`src/rtl/coin_program_sequencer.sv`:
```
// Coin-triggered program sequencer: queues coin events and streams the matching
// program ROM words to a datapath with a valid/ready handshake.
module coin_program_sequencer #(
  parameter int unsigned FIFO_DEPTH = 4,
  parameter logic [18:0] END_MARKER = 19'h7f000
) (
  input  logic        clk,
  input  logic        rst,
  input  logic        coin_5,
  input  logic        coin_10,
  input  logic        coin_25,
  output logic [1:0]  rom_sel,
  output logic [2:0]  rom_addr,
  input  logic [18:0] rom_data,
  output logic [18:0] instr,
  output logic        instr_valid,
  input  logic        instr_ready,
  output logic        busy,
  output logic        prog_done,
  output logic        coin_drop,
  output logic [3:0]  pending
);

  localparam int unsigned PtrW     = (FIFO_DEPTH > 1) ? $clog2(FIFO_DEPTH) : 1;
  localparam logic [3:0]  DepthCnt = 4'(FIFO_DEPTH);

  typedef enum logic [1:0] {StIdle, StFetch, StIssue, StDone} state_e;

  state_e            state_q, state_d;
  logic [1:0]        fifo_q [FIFO_DEPTH];
  logic [1:0]        fifo_d [FIFO_DEPTH];
  logic [PtrW-1:0]   wr_ptr_q, wr_ptr_d, rd_ptr_q, rd_ptr_d;
  logic [3:0]        count_q, count_d;
  logic [1:0]        rom_sel_q, rom_sel_d;
  logic [2:0]        rom_addr_q, rom_addr_d;
  logic [18:0]       instr_q, instr_d;
  logic              instr_valid_q, instr_valid_d;
  logic              busy_q, busy_d;
  logic              prog_done_q, prog_done_d;
  logic              coin_drop_q, coin_drop_d;

  logic              coin_any, coin_multi, push, pop, full;
  logic [1:0]        coin_code;

  always_comb begin
    state_d       = state_q;
    fifo_d        = fifo_q;
    wr_ptr_d      = wr_ptr_q;
    rd_ptr_d      = rd_ptr_q;
    rom_sel_d     = rom_sel_q;
    rom_addr_d    = rom_addr_q;
    instr_d       = instr_q;
    instr_valid_d = instr_valid_q;

    coin_any   = coin_5 | coin_10 | coin_25;
    coin_multi = (coin_25 & (coin_10 | coin_5)) | (coin_10 & coin_5);
    coin_code  = coin_25 ? 2'd2 : (coin_10 ? 2'd1 : 2'd0);

    // Only IDLE pops, so a full queue can still accept a coin on a popping edge.
    pop  = (state_q == StIdle) && (count_q != 4'd0);
    full = (count_q == DepthCnt);
    push = coin_any && (!full || pop);

    unique case (state_q)
      StIdle: begin
        if (pop) begin
          rom_sel_d  = fifo_q[rd_ptr_q];
          rom_addr_d = 3'd1;
          state_d    = StFetch;
        end else begin
          rom_addr_d = 3'd0;
        end
      end
      StFetch: begin
        if (rom_data == END_MARKER) begin
          state_d = StDone;
        end else begin
          instr_d       = rom_data;
          instr_valid_d = 1'b1;
          state_d       = StIssue;
        end
      end
      StIssue: begin
        if (instr_ready) begin
          instr_valid_d = 1'b0;
          if (rom_addr_q == 3'd7) begin
            state_d = StDone;
          end else begin
            rom_addr_d = rom_addr_q + 3'd1;
            state_d    = StFetch;
          end
        end
      end
      StDone: begin
        state_d = StIdle;
      end
    endcase

    if (push) begin
      fifo_d[wr_ptr_q] = coin_code;
      wr_ptr_d         = wr_ptr_q + PtrW'(1);
    end
    if (pop) begin
      rd_ptr_d = rd_ptr_q + PtrW'(1);
    end
    count_d = count_q + {3'b000, push} - {3'b000, pop};

    coin_drop_d = coin_multi || (coin_any && !push);
    prog_done_d = (state_d == StDone);
    busy_d      = (state_d != StIdle);
  end

  always_ff @(posedge clk or posedge rst) begin
    if (rst) begin
      state_q       <= StIdle;
      fifo_q        <= '{default: '0};
      wr_ptr_q      <= '0;
      rd_ptr_q      <= '0;
      count_q       <= '0;
      rom_sel_q     <= '0;
      rom_addr_q    <= '0;
      instr_q       <= '0;
      instr_valid_q <= 1'b0;
      busy_q        <= 1'b0;
      prog_done_q   <= 1'b0;
      coin_drop_q   <= 1'b0;
    end else begin
      state_q       <= state_d;
      fifo_q        <= fifo_d;
      wr_ptr_q      <= wr_ptr_d;
      rd_ptr_q      <= rd_ptr_d;
      count_q       <= count_d;
      rom_sel_q     <= rom_sel_d;
      rom_addr_q    <= rom_addr_d;
      instr_q       <= instr_d;
      instr_valid_q <= instr_valid_d;
      busy_q        <= busy_d;
      prog_done_q   <= prog_done_d;
      coin_drop_q   <= coin_drop_d;
    end
  end

  assign rom_sel     = rom_sel_q;
  assign rom_addr    = rom_addr_q;
  assign instr       = instr_q;
  assign instr_valid = instr_valid_q;
  assign busy        = busy_q;
  assign prog_done   = prog_done_q;
  assign coin_drop   = coin_drop_q;
  assign pending     = count_q;

endmodule

```
`config.mk`:
```
export PLATFORM = asap7
export DESIGN_NAME = coin_program_sequencer
export DESIGN_NICKNAME = d
export VERILOG_FILES = /design/src/rtl/coin_program_sequencer.sv
export SDC_FILE = /design/constraint.sdc
export NUM_CORES = 1
export LEC_CHECK = 0
export ABC_AREA = 1
export BUFFER_PORTS_ARGS = -buffer_cell BUFx2_ASAP7_75t_R
export CORE_UTILIZATION = 34
export CORNER = TC
export CTS_BUF_LIST = BUFx16f_ASAP7_75t_R
export CTS_CLUSTER_DIAMETER = 8
export DETAILED_ROUTE_END_ITERATION = 8
export PLACE_DENSITY_LB_ADDON = 0.12
export SYNTH_ARGS = -nofsm -noshare
export SYNTH_HDL_FRONTEND = slang
export SYNTH_SLANG_ARGS = --single-unit
```
`constraint.sdc`:
```
# times in ps, capacitances in fF
create_clock -name clk -period 410 [get_ports clk]
set_input_delay 82 -clock clk [delete_from_list [all_inputs] [get_ports clk]]
set_output_delay 82 -clock clk [all_outputs]
set_load 2 [all_outputs]
```
# [Word-level counts from Yosys, hierarchy flattened]
# Index checks and enable logic that the tools add are counted.
# W data, S select, Z words.
[totals] regBits=46 inputBits=25 output_inout_bits=32 word_cells=78
[op_classes] n_addsub=5 n_lt_le_gt_ge=3 eq_ne=10 mux=20 bitwise_logic=8 reduce_logical=17
[op_table] op="$eq A19 B19 Y1 const B" n=1
[op_table] op="$mux W2" n=7
[op_table] op="$bwmux W8" n=1
[op_table] op="$pmux W2 S4" n=1
[op_table] op="$eq A2 B2 Y1 const B" n=3
[op_table] op="$ge A3 B3 Y1 const B" n=2
[op_table] op="$mux W3" n=2
[op_table] op="$ne A2 B2 Y1 const B" n=3
[op_table] op="$not A2 Y3" n=2
[op_table] op="$pmux W3 S2" n=1
[op_table] op="$reduce_and A3 Y1" n=2
[op_table] op="$reduce_bool A2 Y1" n=3
[op_table] op="$mux W1" n=5
[op_table] op="$add A2 B1 Y2 const B" n=2
[op_table] op="$add A4 B1 Y4" n=1
[op_table] op="$bmux W2 S2" n=1
[op_table] op="$demux W2 S2" n=1
[op_table] op="$eq A4 B3 Y1 const B" n=1
[op_table] op="$logic_and A1 B1 Y1" n=4
[op_table] op="$reduce_and A2 Y1" n=2
[op_table] op="$reduce_bool A4 Y1" n=1
[op_table] op="$sub A4 B1 Y4" n=1
[op_table] op="$add A3 B1 Y3 const B" n=1
[op_table] op="$eq A3 B3 Y1 const B" n=1
[op_table] op="other kinds (9)" n=14

# [Logic depth before layout (Yosys ltp)]
# Gate-level depths: netlist (run 1).
[logic_depth] depth_word=7 ltp_mapped=9 ltp_nobuf=8

# [Least setup slack after synthesis (run 1)]
# Ideal clock, no wire load.
[synth_timing] path_type="input -> register" start="input port coin_25" end="register count_q[2], in the netlist pending[2]" arrival_ps=274.4 path_slack_ps=116.6 cell_stages=9 path_cell_list="BUFx2 > NOR3x1 > INVx1 > NOR2x2 > INVx4 > AOI21x1 > INVx1 > FAx1 > XNOR2x2"
[synth_between] elab_chain_len=4
[synth_rtl] element="start, declared" line="11" text="input logic coin_25,"
[synth_rtl] element="$or A1 B1 Y1" line="55" text="coin_any = coin_5 | coin_10 | coin_25;"
[synth_rtl] element="$logic_and A1 B1 Y1" line="62" text="push = coin_any && (!full || pop);"
[synth_rtl] element="$add A4 B1 Y4" line="106" text="count_d = count_q + {3'b000, push} - {3'b000, pop};"
[synth_rtl] element="$sub A4 B1 Y4" line="106"
[synth_rtl] element="named net count_d[2]" line="33" text="logic [3:0] count_q, count_d;"
[synth_rtl] element="end signal, assigned" line="132" text="count_q <= count_d;"
[synth_rtl] element="end, declared" line="33"
# The timed path passes the listed nets, and every way through them passes these cells.
# A chain may end at the register's enable or synchronous reset.

# [Final worst setup path (run 1)]
[layout_timing] start="register count_q[1], in the netlist pending[1]" end="register count_q[2], in the netlist pending[2]"
[layout_between] elab_chain_len=6
[layout_rtl] element="$eq A4 B3 Y1 or $reduce_bool A4 Y1 (tied branches)" line="61, 60"
[layout_rtl] element="$logic_not A1 Y1 or $logic_and A1 B1 Y1 (tied branches)" line="62, 60"
[layout_rtl] element="$logic_or A1 B1 Y1" line="62"
[layout_rtl] element="$logic_and A1 B1 Y1" line="62"
[layout_rtl] element="$add A4 B1 Y4" line="106"
[layout_rtl] element="$sub A4 B1 Y4 (*)" line="106"
[layout_rtl] element="named net count_d[2]" line="33"
# Mark *: on every way through the listed nets, which the timed path passes. The rest lies on a longest branch.

==> flow_metrics.py, run 1 <==
metrics = {
    "cts": {
        "cts_root_buf": "BUFx16f",
        "clock_latency_ps": 41,
        "cts_tree": "built",
        "cts_resized": 0,
        "path_clk_slew_ps": 12,
        "cts.path.max_buffers": 2,
        "cts_buffers": 5,
        "postCtsHoldBufs": 0,
        "cts_max_level": 2,
        "cts_setup_buffers": 0,
        "numClockSinks": 46,
    },
    "worst_setup_path": {
        "critical_path_arrival_ps": 339,
        "cp-end-kind": "flop",
        "worst-path-max-fanout": 9,
        "startpoint_type": "flop",
        "crit_path_start": "pending[1]",
        "crit_required_ps": 435,
        "r2r-start": "pending[1]",
        "crit_type": "flop to flop",
    },
    "floorplanning": {
        "initial_core_util_pct": 35.4,
        "die-area_um2": 145,
        "rows": 36,
        "fp.dieW_um": 12.1,
        "die_y_um": 12.1,
        "fp.coreArea_um2": 97.1,
        "io_pins": 57,
    },
    "detailed_routing": {
        "drt-total-wl_um": 599,
        "remaining_drc_errors": 0,
        "postRouteAntennaNets": 0,
        "num_vias": 2231,
        "firstDrtPassIters": 2,
        "wl_per_cell_um": 1.44,
        "via_per_inst": 5.36,
        "drt_iter0_drc": 50,
    },
    "timing": {
        "setup_viol": 0,
        "period_share_pct": 76.7,
        "slew_violations": 0,
        "period_needed_ps": 314,
        "rsz0062_at_grt": "no",
        "relSlewSlack_pct": 37.4,
        "tns_ps": 0,
        "finClkSkew_ps": 2.60,
        "final-hold-violation-count": 0,
        "fmax_mhz": 3180,
        "tightest_slew_ps": 200,
    },
    "power": {
        "leakagePower_nw": 27.0,
        "peakVddDrop_v": 0.00479,
        "p_per_area_nw_per_um2": 18500,
    },
    "logic_synthesis": {
        "syn_inst": 241,
        "ys_ff_latch": 46,
        "ys_seq_area_share_pct": 50.7,
        "async_reset_ff_share_pct": 100,
        "ys_types": 26,
        "synth_ff_type": "DFFASRHQNx1",
        "syn_avg_cell_area_um2": 0.143,
        "syn-cell-area_um2": 34.4,
        "yosys_warnings": 1,
    },
    "cells_and_area": {
        "fin_area_um2": 43.9,
        "register_area_um2": 17.4,
        "n_antenna_cell": 0,
        "syn_to_final_growth_pct": 27.5,
        "nets": 369,
        "multiInputGateArea_um2": 14.0,
        "drive_gt1_share_pct": 26.5,
        "fillers": 555,
        "final_util_pct": 45.2,
    },
    "worst_hold_path": {
        "min_from": "instr[4]",
        "hold_path.class": "flop to flop",
    },
    "global_route": {
        "overflow": 0,
        "grt_max_degree": 47,
        "grt_pass1_wl_mm": 1.02,
        "first_global_vias": 2117,
        "grt_usage_pct": 5.29,
    },
    "placement": {
        "routabilityCongestion": 0.496,
        "numPortBuffers": 56,
        "postPlaceCellArea_um2": 42.1,
        "place_hpwl_um": 472,
    },
    "run_status": {
        "outcome": "finished, final reports clean",
    },
    "run": {
        "cap_violations": 0,
    },
}
worst max-delay path: stages (launching register included):
cell,delay [ps]
DFFASRHQNx1,86
NAND2x2,18
OAI21x1,50
NOR2x2,36
INVx4,15
AOI21x1,18
INVx1,18
FAx1,21
XNOR2x2,33
area by class of cell:
type | count | share of cell area (%)
sequential | 46 | 39.7
multi-input combinational | 135 | 31.8
timing repair buffer | 57 | 9.63
inverter | 52 | 5.32
tap | 72 | 4.78
tie | 46 | 4.58
clock buffer | 5 | 3.65
clock inverter | 3 | 0.465
cells by family after synthesis:
kind of cell,synth area share (%)
compound gates,18.1
xor+xnor,3.77
fa+ha+maj,0.593
buf+inv,8.64
flops,50.7
other cells,0.127
simple gates,18.1
state kept, by name (all words and copies together) (netlist names), 2 cells and up:
signal,flops
instr,19
fifo_q,8
pending,4
rom_addr,3
rd_ptr_q,2
rom_sel,2
state_q,2
wr_ptr_q,2
cells in the final DEF (no fill, tap or decap), types with 6 or more instances in the layout:
| cell | synthesis | layout |
|---|---|---|
| BUFx2 | 5 | 56 |
| INVx1 | 51 | 50 |
| DFFASRHQNx1 | 46 | 46 |
| TIEHIx1 | 1 | 46 |
| NAND2x1 | 36 | 36 |
| OAI21x1 | 23 | 23 |
| AO21x1 | 14 | 14 |
| NOR2x1 | 11 | 11 |
| AOI21x1 | 10 | 10 |
| OA21x2 | 10 | 10 |
| XOR2x2 | 6 | 6 |
| OR3x1 | 6 | 6 |
layer usage:
layer	vias to the layer above	global-route usage, %	wire length [µm]
M6	0	0	0
M7	-	0	0
M5	0	1.85	24
M2	1228	12.3	254
M3	84	9.74	272
M1	892	-	-
M4	27	2.17	48
power breakdown:
group | switching, mW | internal (mW) | total, mW
combinational | 0.202 | 0.175 | 0.377
sequential | 0.0618 | 0.232 | 0.294
clock | 0.0528 | 0.0868 | 0.140
total | 0.316 | 0.494 | 0.810
worst paths after layout:
check | endpoint | slack [ps] | cells after the start
worst max-delay path | pending[2] | 96 | 8
worst min-delay path | instr[4] | 56 | 1
worst max register to register | pending[2] | 96 | 8
worst min register to register | instr[4] | 56 | 1
max in group asynchronous | coin_drop | 283 | 2
min in group asynchronous | instr[13] | 86 | 2
synth_stat cells, types with 2 or more instances:
cell,instances,area [µm²]
AND2x2,4,0.350
AND3x1,4,0.350
AO21x1,14,1.22
AOI21x1,10,1.17
BUFx2,5,0.365
BUFx6f,2,0.292
DFFASRHQNx1,46,17.4
INVx1,51,2.23
NAND2x1,36,3.15
NOR2x1,11,0.962
OA21x2,10,1.02
OAI21x1,23,2.68
OR3x1,6,0.525
OR4x1,2,0.204
XOR2x2,6,0.962
stage by stage:
stage	instances	setup slack (ps)	hold slack [ps]	power (mW)
finish	416	95.5	55.8	0.810
global route	416	82.2	57.5	0.848
CTS	416	94.7	56.6	0.820
detailed placement	408	95.3	56.8	0.679
global placement	408	95.9	56.2	0.678
floorplan	286	117	54.8	0.604
Power figures use the tool's default switching activity.
==> run 2: changes to the inputs <==
==> constraint.sdc (replaced) <==
# times in ps, capacitances in fF
create_clock -name clk -period 260 [get_ports clk]
set_input_delay 52 -clock clk [delete_from_list [all_inputs] [get_ports clk]]
set_output_delay 52 -clock clk [all_outputs]
set_load 2 [all_outputs]
==> run 2 against run 1 <==
Effect of this change:
- routed wire length down 0.50%
- utilization increased by 1.6 points
- critical path depth stayed put
- maximum frequency grew 22%
- largest power group unchanged
- total power rose by 63%
- setup slack worse by 94 ps
- cell count is 4.1% higher
- hold slack got worse by 26 ps
- sequential power increased by 54%
==> flow_metrics.py, run 2 (synthesis gave the netlist of run 1 again) <==
metrics = {
    "run_status": {
        "outcome": "finished, final reports clean",
    },
    "timing": {
        "tns_ps": 0,
        "rsz0062_at_grt": "yes",
        "fmax_mhz": 3870,
        "finClkSkew_ps": 2.49,
        "period_needed_ps": 258,
        "final-hold-violation-count": 0,
        "setup_ws_ps": 1.91,
        "slew_violations": 0,
        "setup_viol": 0,
        "relSlewSlack_pct": 73.1,
        "period_share_pct": 99.3,
        "tightest_slew_ps": 86.2,
    },
    "global_route": {
        "grt_pass1_wl_mm": 1.04,
        "overflow": 0,
        "grt_usage_pct": 5.40,
        "grt_max_degree": 29,
        "first_global_vias": 2178,
    },
    "cells_and_area": {
        "syn_to_final_growth_pct": 32.1,
        "largest_register_ffs": 19,
        "drive_gt1_share_pct": 29.9,
        "final_util_pct": 46.8,
        "final_common_cell": "BUFx2",
        "fillers": 525,
        "nets": 387,
        "n_antenna_cell": 0,
        "layout_common_cells": "BUFx2 (56), INVx1 (51), DFFASRHQNx1 (46), TIEHIx1 (46), NAND2x1 (35)",
        "fin_area_um2": 45.5,
        "layout.cells.non_filler": 433,
    },
    "power": {
        "p_per_area_nw_per_um2": 29100,
        "swShare_pct": 38.1,
        "power.internal_mw": 0.819,
        "power_frac_seq_pct": 34.3,
        "p_switching_mw": 0.504,
        "power_frac_clock_pct": 15.8,
        "peakVddDrop_v": 0.00712,
        "power_frac_comb_pct": 49.9,
        "leakagePower_nw": 29.2,
    },
    "cts": {
        "cts.path.max_buffers": 2,
        "cts_max_level": 2,
        "cts_tree": "built",
        "path_clk_slew_ps": 11,
        "cts_buffers": 5,
        "numClockSinks": 46,
        "postCtsHoldBufs": 0,
        "clock_latency_ps": 40,
        "cts_root_buf": "BUFx16f",
    },
    "worst_setup_path": {
        "crit_buf_inv": 2,
        "cpMaxStageDelayCell": "DFFASRHQNx1",
        "crit_type": "flop to flop",
        "startpoint_type": "flop",
        "critPathTopFamily": "flip-flops",
        "crit_path_max_incr_delay_ps": 74,
        "worst-path-max-fanout": 3,
        "r2r_slack_ps": 2,
        "crit_required_ps": 295,
        "cp-end-kind": "flop",
        "critical_path_arrival_ps": 293,
        "path_cells": "INVx1, NOR2x1, AOI21x1, NAND2x1, AOI21x1, INVx1, FAx1, XNOR2x2",
    },
    "detailed_routing": {
        "remaining_drc_errors": 0,
        "firstDrtPassIters": 2,
        "postRouteAntennaNets": 0,
        "wl_per_cell_um": 1.38,
        "via_per_inst": 5.24,
        "drt_iter0_drc": 46,
        "num_vias": 2270,
        "drt-total-wl_um": 596,
    },
    "floorplanning": {
        "die-area_um2": 145,
        "die_y_um": 12.1,
        "rows": 36,
        "fp.dieW_um": 12.1,
        "io_pins": 57,
        "fp.coreArea_um2": 97.1,
        "initial_core_util_pct": 35.4,
    },
    "placement": {
        "place_hpwl_um": 477,
        "postPlaceCellArea_um2": 43.4,
        "numPortBuffers": 56,
        "post-place-ws_ps": 4.62,
        "routabilityCongestion": 0.535,
        "placedCellCount": 422,
    },
    "run": {
        "cap_violations": 0,
    },
    "worst_hold_path": {
        "hold_path.class": "primary input to asynchronous set/reset pin",
    },
}
[run 2: cell types whose count changed in the layout (fill, tap and decap cells not counted), sizes merged]
cell / previous run / this run
INV: 55 / 54
BUF: 62 / 80
[run 2: layer usage]
metal / vias up / GRT usage (%) / routed length (µm) / part of all wire [%]
M7: - / 0 / 0 / 0
M6: 0 / 0 / 0 / 0
M5: 0 / 1.96 / 27 / 4.5
M4: 30 / 2.04 / 48 / 8.1
M3: 103 / 9.99 / 263 / 44
M2: 1208 / 12.6 / 256 / 43
M1: 929 / - / - / -
[run 2: layout make-up]
type / count / area, µm² / share of cell area [%]
sequential: 46 / 17.4 / 38.3
clock buffer: 5 / 1.60 / 3.53
timing repair buffer: 75 / 5.86 / 12.9
tap: 72 / 2.10 / 4.62
inverter: 52 / 2.35 / 5.16
multi-input combinational: 135 / 14.0 / 30.8
tie: 46 / 2.01 / 4.42
clock inverter: 2 / 0.0875 / 0.192
[run 2: worst paths after layout]
check | startpoint | to | cells after the start
worst max register to register | pending[3] | pending[2] | 8
worst max-delay path | pending[3] | pending[2] | 8
worst min-delay path | rst | instr[18] | 2
worst min register to register | instr[14] | instr[14] | 1
max in group asynchronous | rst | prog_done | 3
min in group clk | rom_data[1] | instr[1] | 3
[run 2: timing repair]
| item | CTS | global route |
|---|---|---|
| endpoints found under the setup margin | 0 | 9 |
| setup buffers | 0 | 4 |
| gates resized for setup | 0 | 1 |
[run 2: power groups by stage]
stage | Combinational [mW] | Sequential, mW | Clock (mW)
2_1_floorplan | 0.507 | 0.448 | 0
3_3_place_gp | 0.652 | 0.458 | 0
3_5_place_dp | 0.654 | 0.458 | 0
4_1_cts | 0.656 | 0.455 | 0.212
5_1_grt | 0.702 | 0.462 | 0.220
6_report | 0.660 | 0.453 | 0.209
[run 2: worst register-to-register path, stage by stage (launching register included)]
cell,delay (ps)
DFFASRHQNx1,74
INVx1,24
NOR2x1,18
AOI21x1,25
NAND2x1,17
AOI21x1,17
INVx1,14
FAx1,24
XNOR2x2,41
[run 2: per-stage QoR]
| stage | total power, mW | hold slack (ps) |
|---|---|---|
| after global placement | 1.11 | 56.1 |
| final | 1.32 | 30.0 |
| after detailed placement | 1.11 | 56.5 |
| after global routing | 1.38 | 32.6 |
| after CTS | 1.32 | 30.7 |
| after floorplan | 0.955 | 54.8 |
==> run 3: changes to the inputs <==
--- a/config.mk
+++ b/config.mk
@@ -10,9 +10,9 @@
 export CORE_UTILIZATION = 34
 export CORNER = TC
 export CTS_BUF_LIST = BUFx16f_ASAP7_75t_R
-export CTS_CLUSTER_DIAMETER = 8
 export DETAILED_ROUTE_END_ITERATION = 8
 export PLACE_DENSITY_LB_ADDON = 0.12
+export RECOVER_POWER = 50
 export SYNTH_ARGS = -nofsm -noshare
 export SYNTH_HDL_FRONTEND = slang
 export SYNTH_SLANG_ARGS = --single-unit
==> run 3 against run 2 <==
Effect of this change:
- die area unchanged
- sequential power is essentially flat
- first-iteration DRC count is the same
- utilization fell by 0.090 points
- critical endpoint unchanged
- largest power group unchanged
==> flow_metrics.py, run 3 (synthesis gave the netlist of run 1 again) <==
metrics = {
    "detailed_routing": {
        "firstDrtPassIters": 2,
        "via_per_inst": 5.24,
        "postRouteAntennaNets": 0,
        "drt_iter0_drc": 46,
        "num_vias": 2270,
        "drt-total-wl_um": 596,
        "wl_per_cell_um": 1.38,
        "remaining_drc_errors": 0,
    },
    "floorplanning": {
        "die-area_um2": 145,
        "initial_core_util_pct": 35.4,
        "fp.coreArea_um2": 97.1,
        "die_y_um": 12.1,
        "io_pins": 57,
        "fp.dieW_um": 12.1,
        "rows": 36,
    },
    "worst_setup_path": {
        "crit_type": "flop to flop",
        "crit_required_ps": 295,
        "crit_path_start": "pending[3]",
        "path_cells": "INVx1, NOR2x1, AOI21x1, NAND2x1, AOI21x1, INVx1, FAx1, XNOR2x2",
        "worst-path-max-fanout": 3,
        "cp-end-kind": "flop",
        "cpMaxStageDelayCell": "DFFASRHQNx1",
        "startpoint_type": "flop",
        "crit_path_max_incr_delay_ps": 74,
        "critical_path_arrival_ps": 293,
        "critPathTopFamily": "flip-flops",
        "crit_buf_inv": 2,
        "r2r-start": "pending[3]",
    },
    "power": {
        "totalPowerFinal_mw": 1.32,
        "p_per_area_nw_per_um2": 29100,
        "power_frac_clock_pct": 15.8,
        "peakVddDrop_v": 0.00712,
        "power.internal_mw": 0.818,
        "power_frac_seq_pct": 34.3,
        "leakagePower_nw": 29.1,
        "p_switching_mw": 0.504,
        "swShare_pct": 38.1,
        "power_frac_comb_pct": 49.9,
    },
    "timing": {
        "slew_violations": 0,
        "relSlewSlack_pct": 49.6,
        "setup_viol": 0,
        "period_needed_ps": 258,
        "rsz0062_at_grt": "yes",
        "finClkSkew_ps": 2.49,
        "final-hold-violation-count": 0,
        "holdWs_ps": 35.9,
        "tightest_slew_ps": 161,
        "fmax_mhz": 3870,
        "period_share_pct": 99.3,
    },
    "cts": {
        "cts_max_level": 2,
        "path_clk_slew_ps": 11,
        "numClockSinks": 46,
        "cts.path.max_buffers": 2,
        "cts_root_buf": "BUFx16f",
        "clock_latency_ps": 40,
        "cts_tree": "built",
        "cts_buffers": 5,
    },
    "placement": {
        "numPortBuffers": 56,
        "place_hpwl_um": 477,
        "routabilityCongestion": 0.535,
    },
    "cells_and_area": {
        "final_common_cell": "BUFx2",
        "layout_common_cells": "BUFx2 (57), INVx1 (52), DFFASRHQNx1 (46), TIEHIx1 (46), NAND2x1 (35)",
        "drive_gt1_share_pct": 29.6,
        "syn_to_final_growth_pct": 31.9,
        "largest_register_ffs": 19,
        "n_antenna_cell": 0,
        "register_area_um2": 17.4,
        "fillers": 525,
        "nets": 387,
        "multiInputGateArea_um2": 14.0,
    },
    "global_route": {
        "grt_pass1_wl_mm": 1.04,
        "grt_usage_pct": 5.40,
        "first_global_vias": 2178,
        "overflow": 0,
        "grt_max_degree": 29,
    },
    "run_status": {
        "outcome": "finished, final reports clean",
    },
    "worst_hold_path": {
        "min_from": "rom_data[1]",
        "hold_path.class": "primary input to flop",
    },
    "run": {
        "cap_violations": 0,
    },
}
-- run 3: cell types whose count changed in the layout (fill, tap and decap cells not counted) --
cell / change
BUFx2: +1
BUFx6f: -1
INVx1: +1
INVx2: -1
-- run 3: power by group through the flow --
stage / logic (mW) / clock network, mW / registers [mW]
after global placement: 0.652 / 0 / 0.458
after floorplan: 0.507 / 0 / 0.448
after detailed placement: 0.654 / 0 / 0.458
after global routing: 0.702 / 0.220 / 0.462
after CTS: 0.656 / 0.212 / 0.455
final: 0.659 / 0.209 / 0.453
-- run 3: per-stage QoR --
step	cells	cell area, µm²	util [%]	setup TNS [ps]	setup WS, ps
finish	433	45.4	46.7	0	1.91
global route	433	45.4	46.7	-54.6	-12.1
CTS	429	45.1	46.5	0	0.0945
detailed placement	422	43.4	44.7	0	4.62
global placement	422	43.4	44.7	0	6.45
floorplan	286	36.5	-	-46.7	-24.3
-- run 3: layer usage --
layer / GRT usage [%] / vias to the layer above / routed length (µm)
M2: 12.6 / 1208 / 256
M6: 0 / 0 / 0
M4: 2.04 / 30 / 48
M3: 9.99 / 103 / 263
M5: 1.96 / 0 / 27
M7: 0 / - / 0
M1: - / 929 / -
-- run 3: final timing paths --
check                             end  slack [ps]  cells after the start
setup / recovery           pending[2]           2                      8
hold / removal               instr[1]          36                      3
setup reg to reg           pending[2]           2                      8
hold reg to reg             instr[14]          56                      1
max in group asynchronous   prog_done          85                      3
min in group asynchronous   instr[18]          50                      2
-- run 3: layout make-up --
cell class                 instances  area share [%]
tap                               72            4.63
timing repair buffer              75            12.8
clock buffer                       5            3.53
sequential                        46            38.4
clock inverter                     2           0.193
multi-input combinational        135            30.9
tie                               46            4.43
inverter                          52            5.14
-- run 3: repair_timing --
action                                  in CTS  in global routing
endpoints found under the setup margin       0                  9
gates resized for setup                      0                  1
hold buffers                                 0                  0
setup buffers                                0                  4
-- run 3: worst reg2reg max path, stage by stage, from the launching register on --
cell and delay (ps):
DFFASRHQNx1 74, INVx1 24, NOR2x1 18, AOI21x1 25, NAND2x1 17, AOI21x1 17
INVx1 14, FAx1 24, XNOR2x2 41
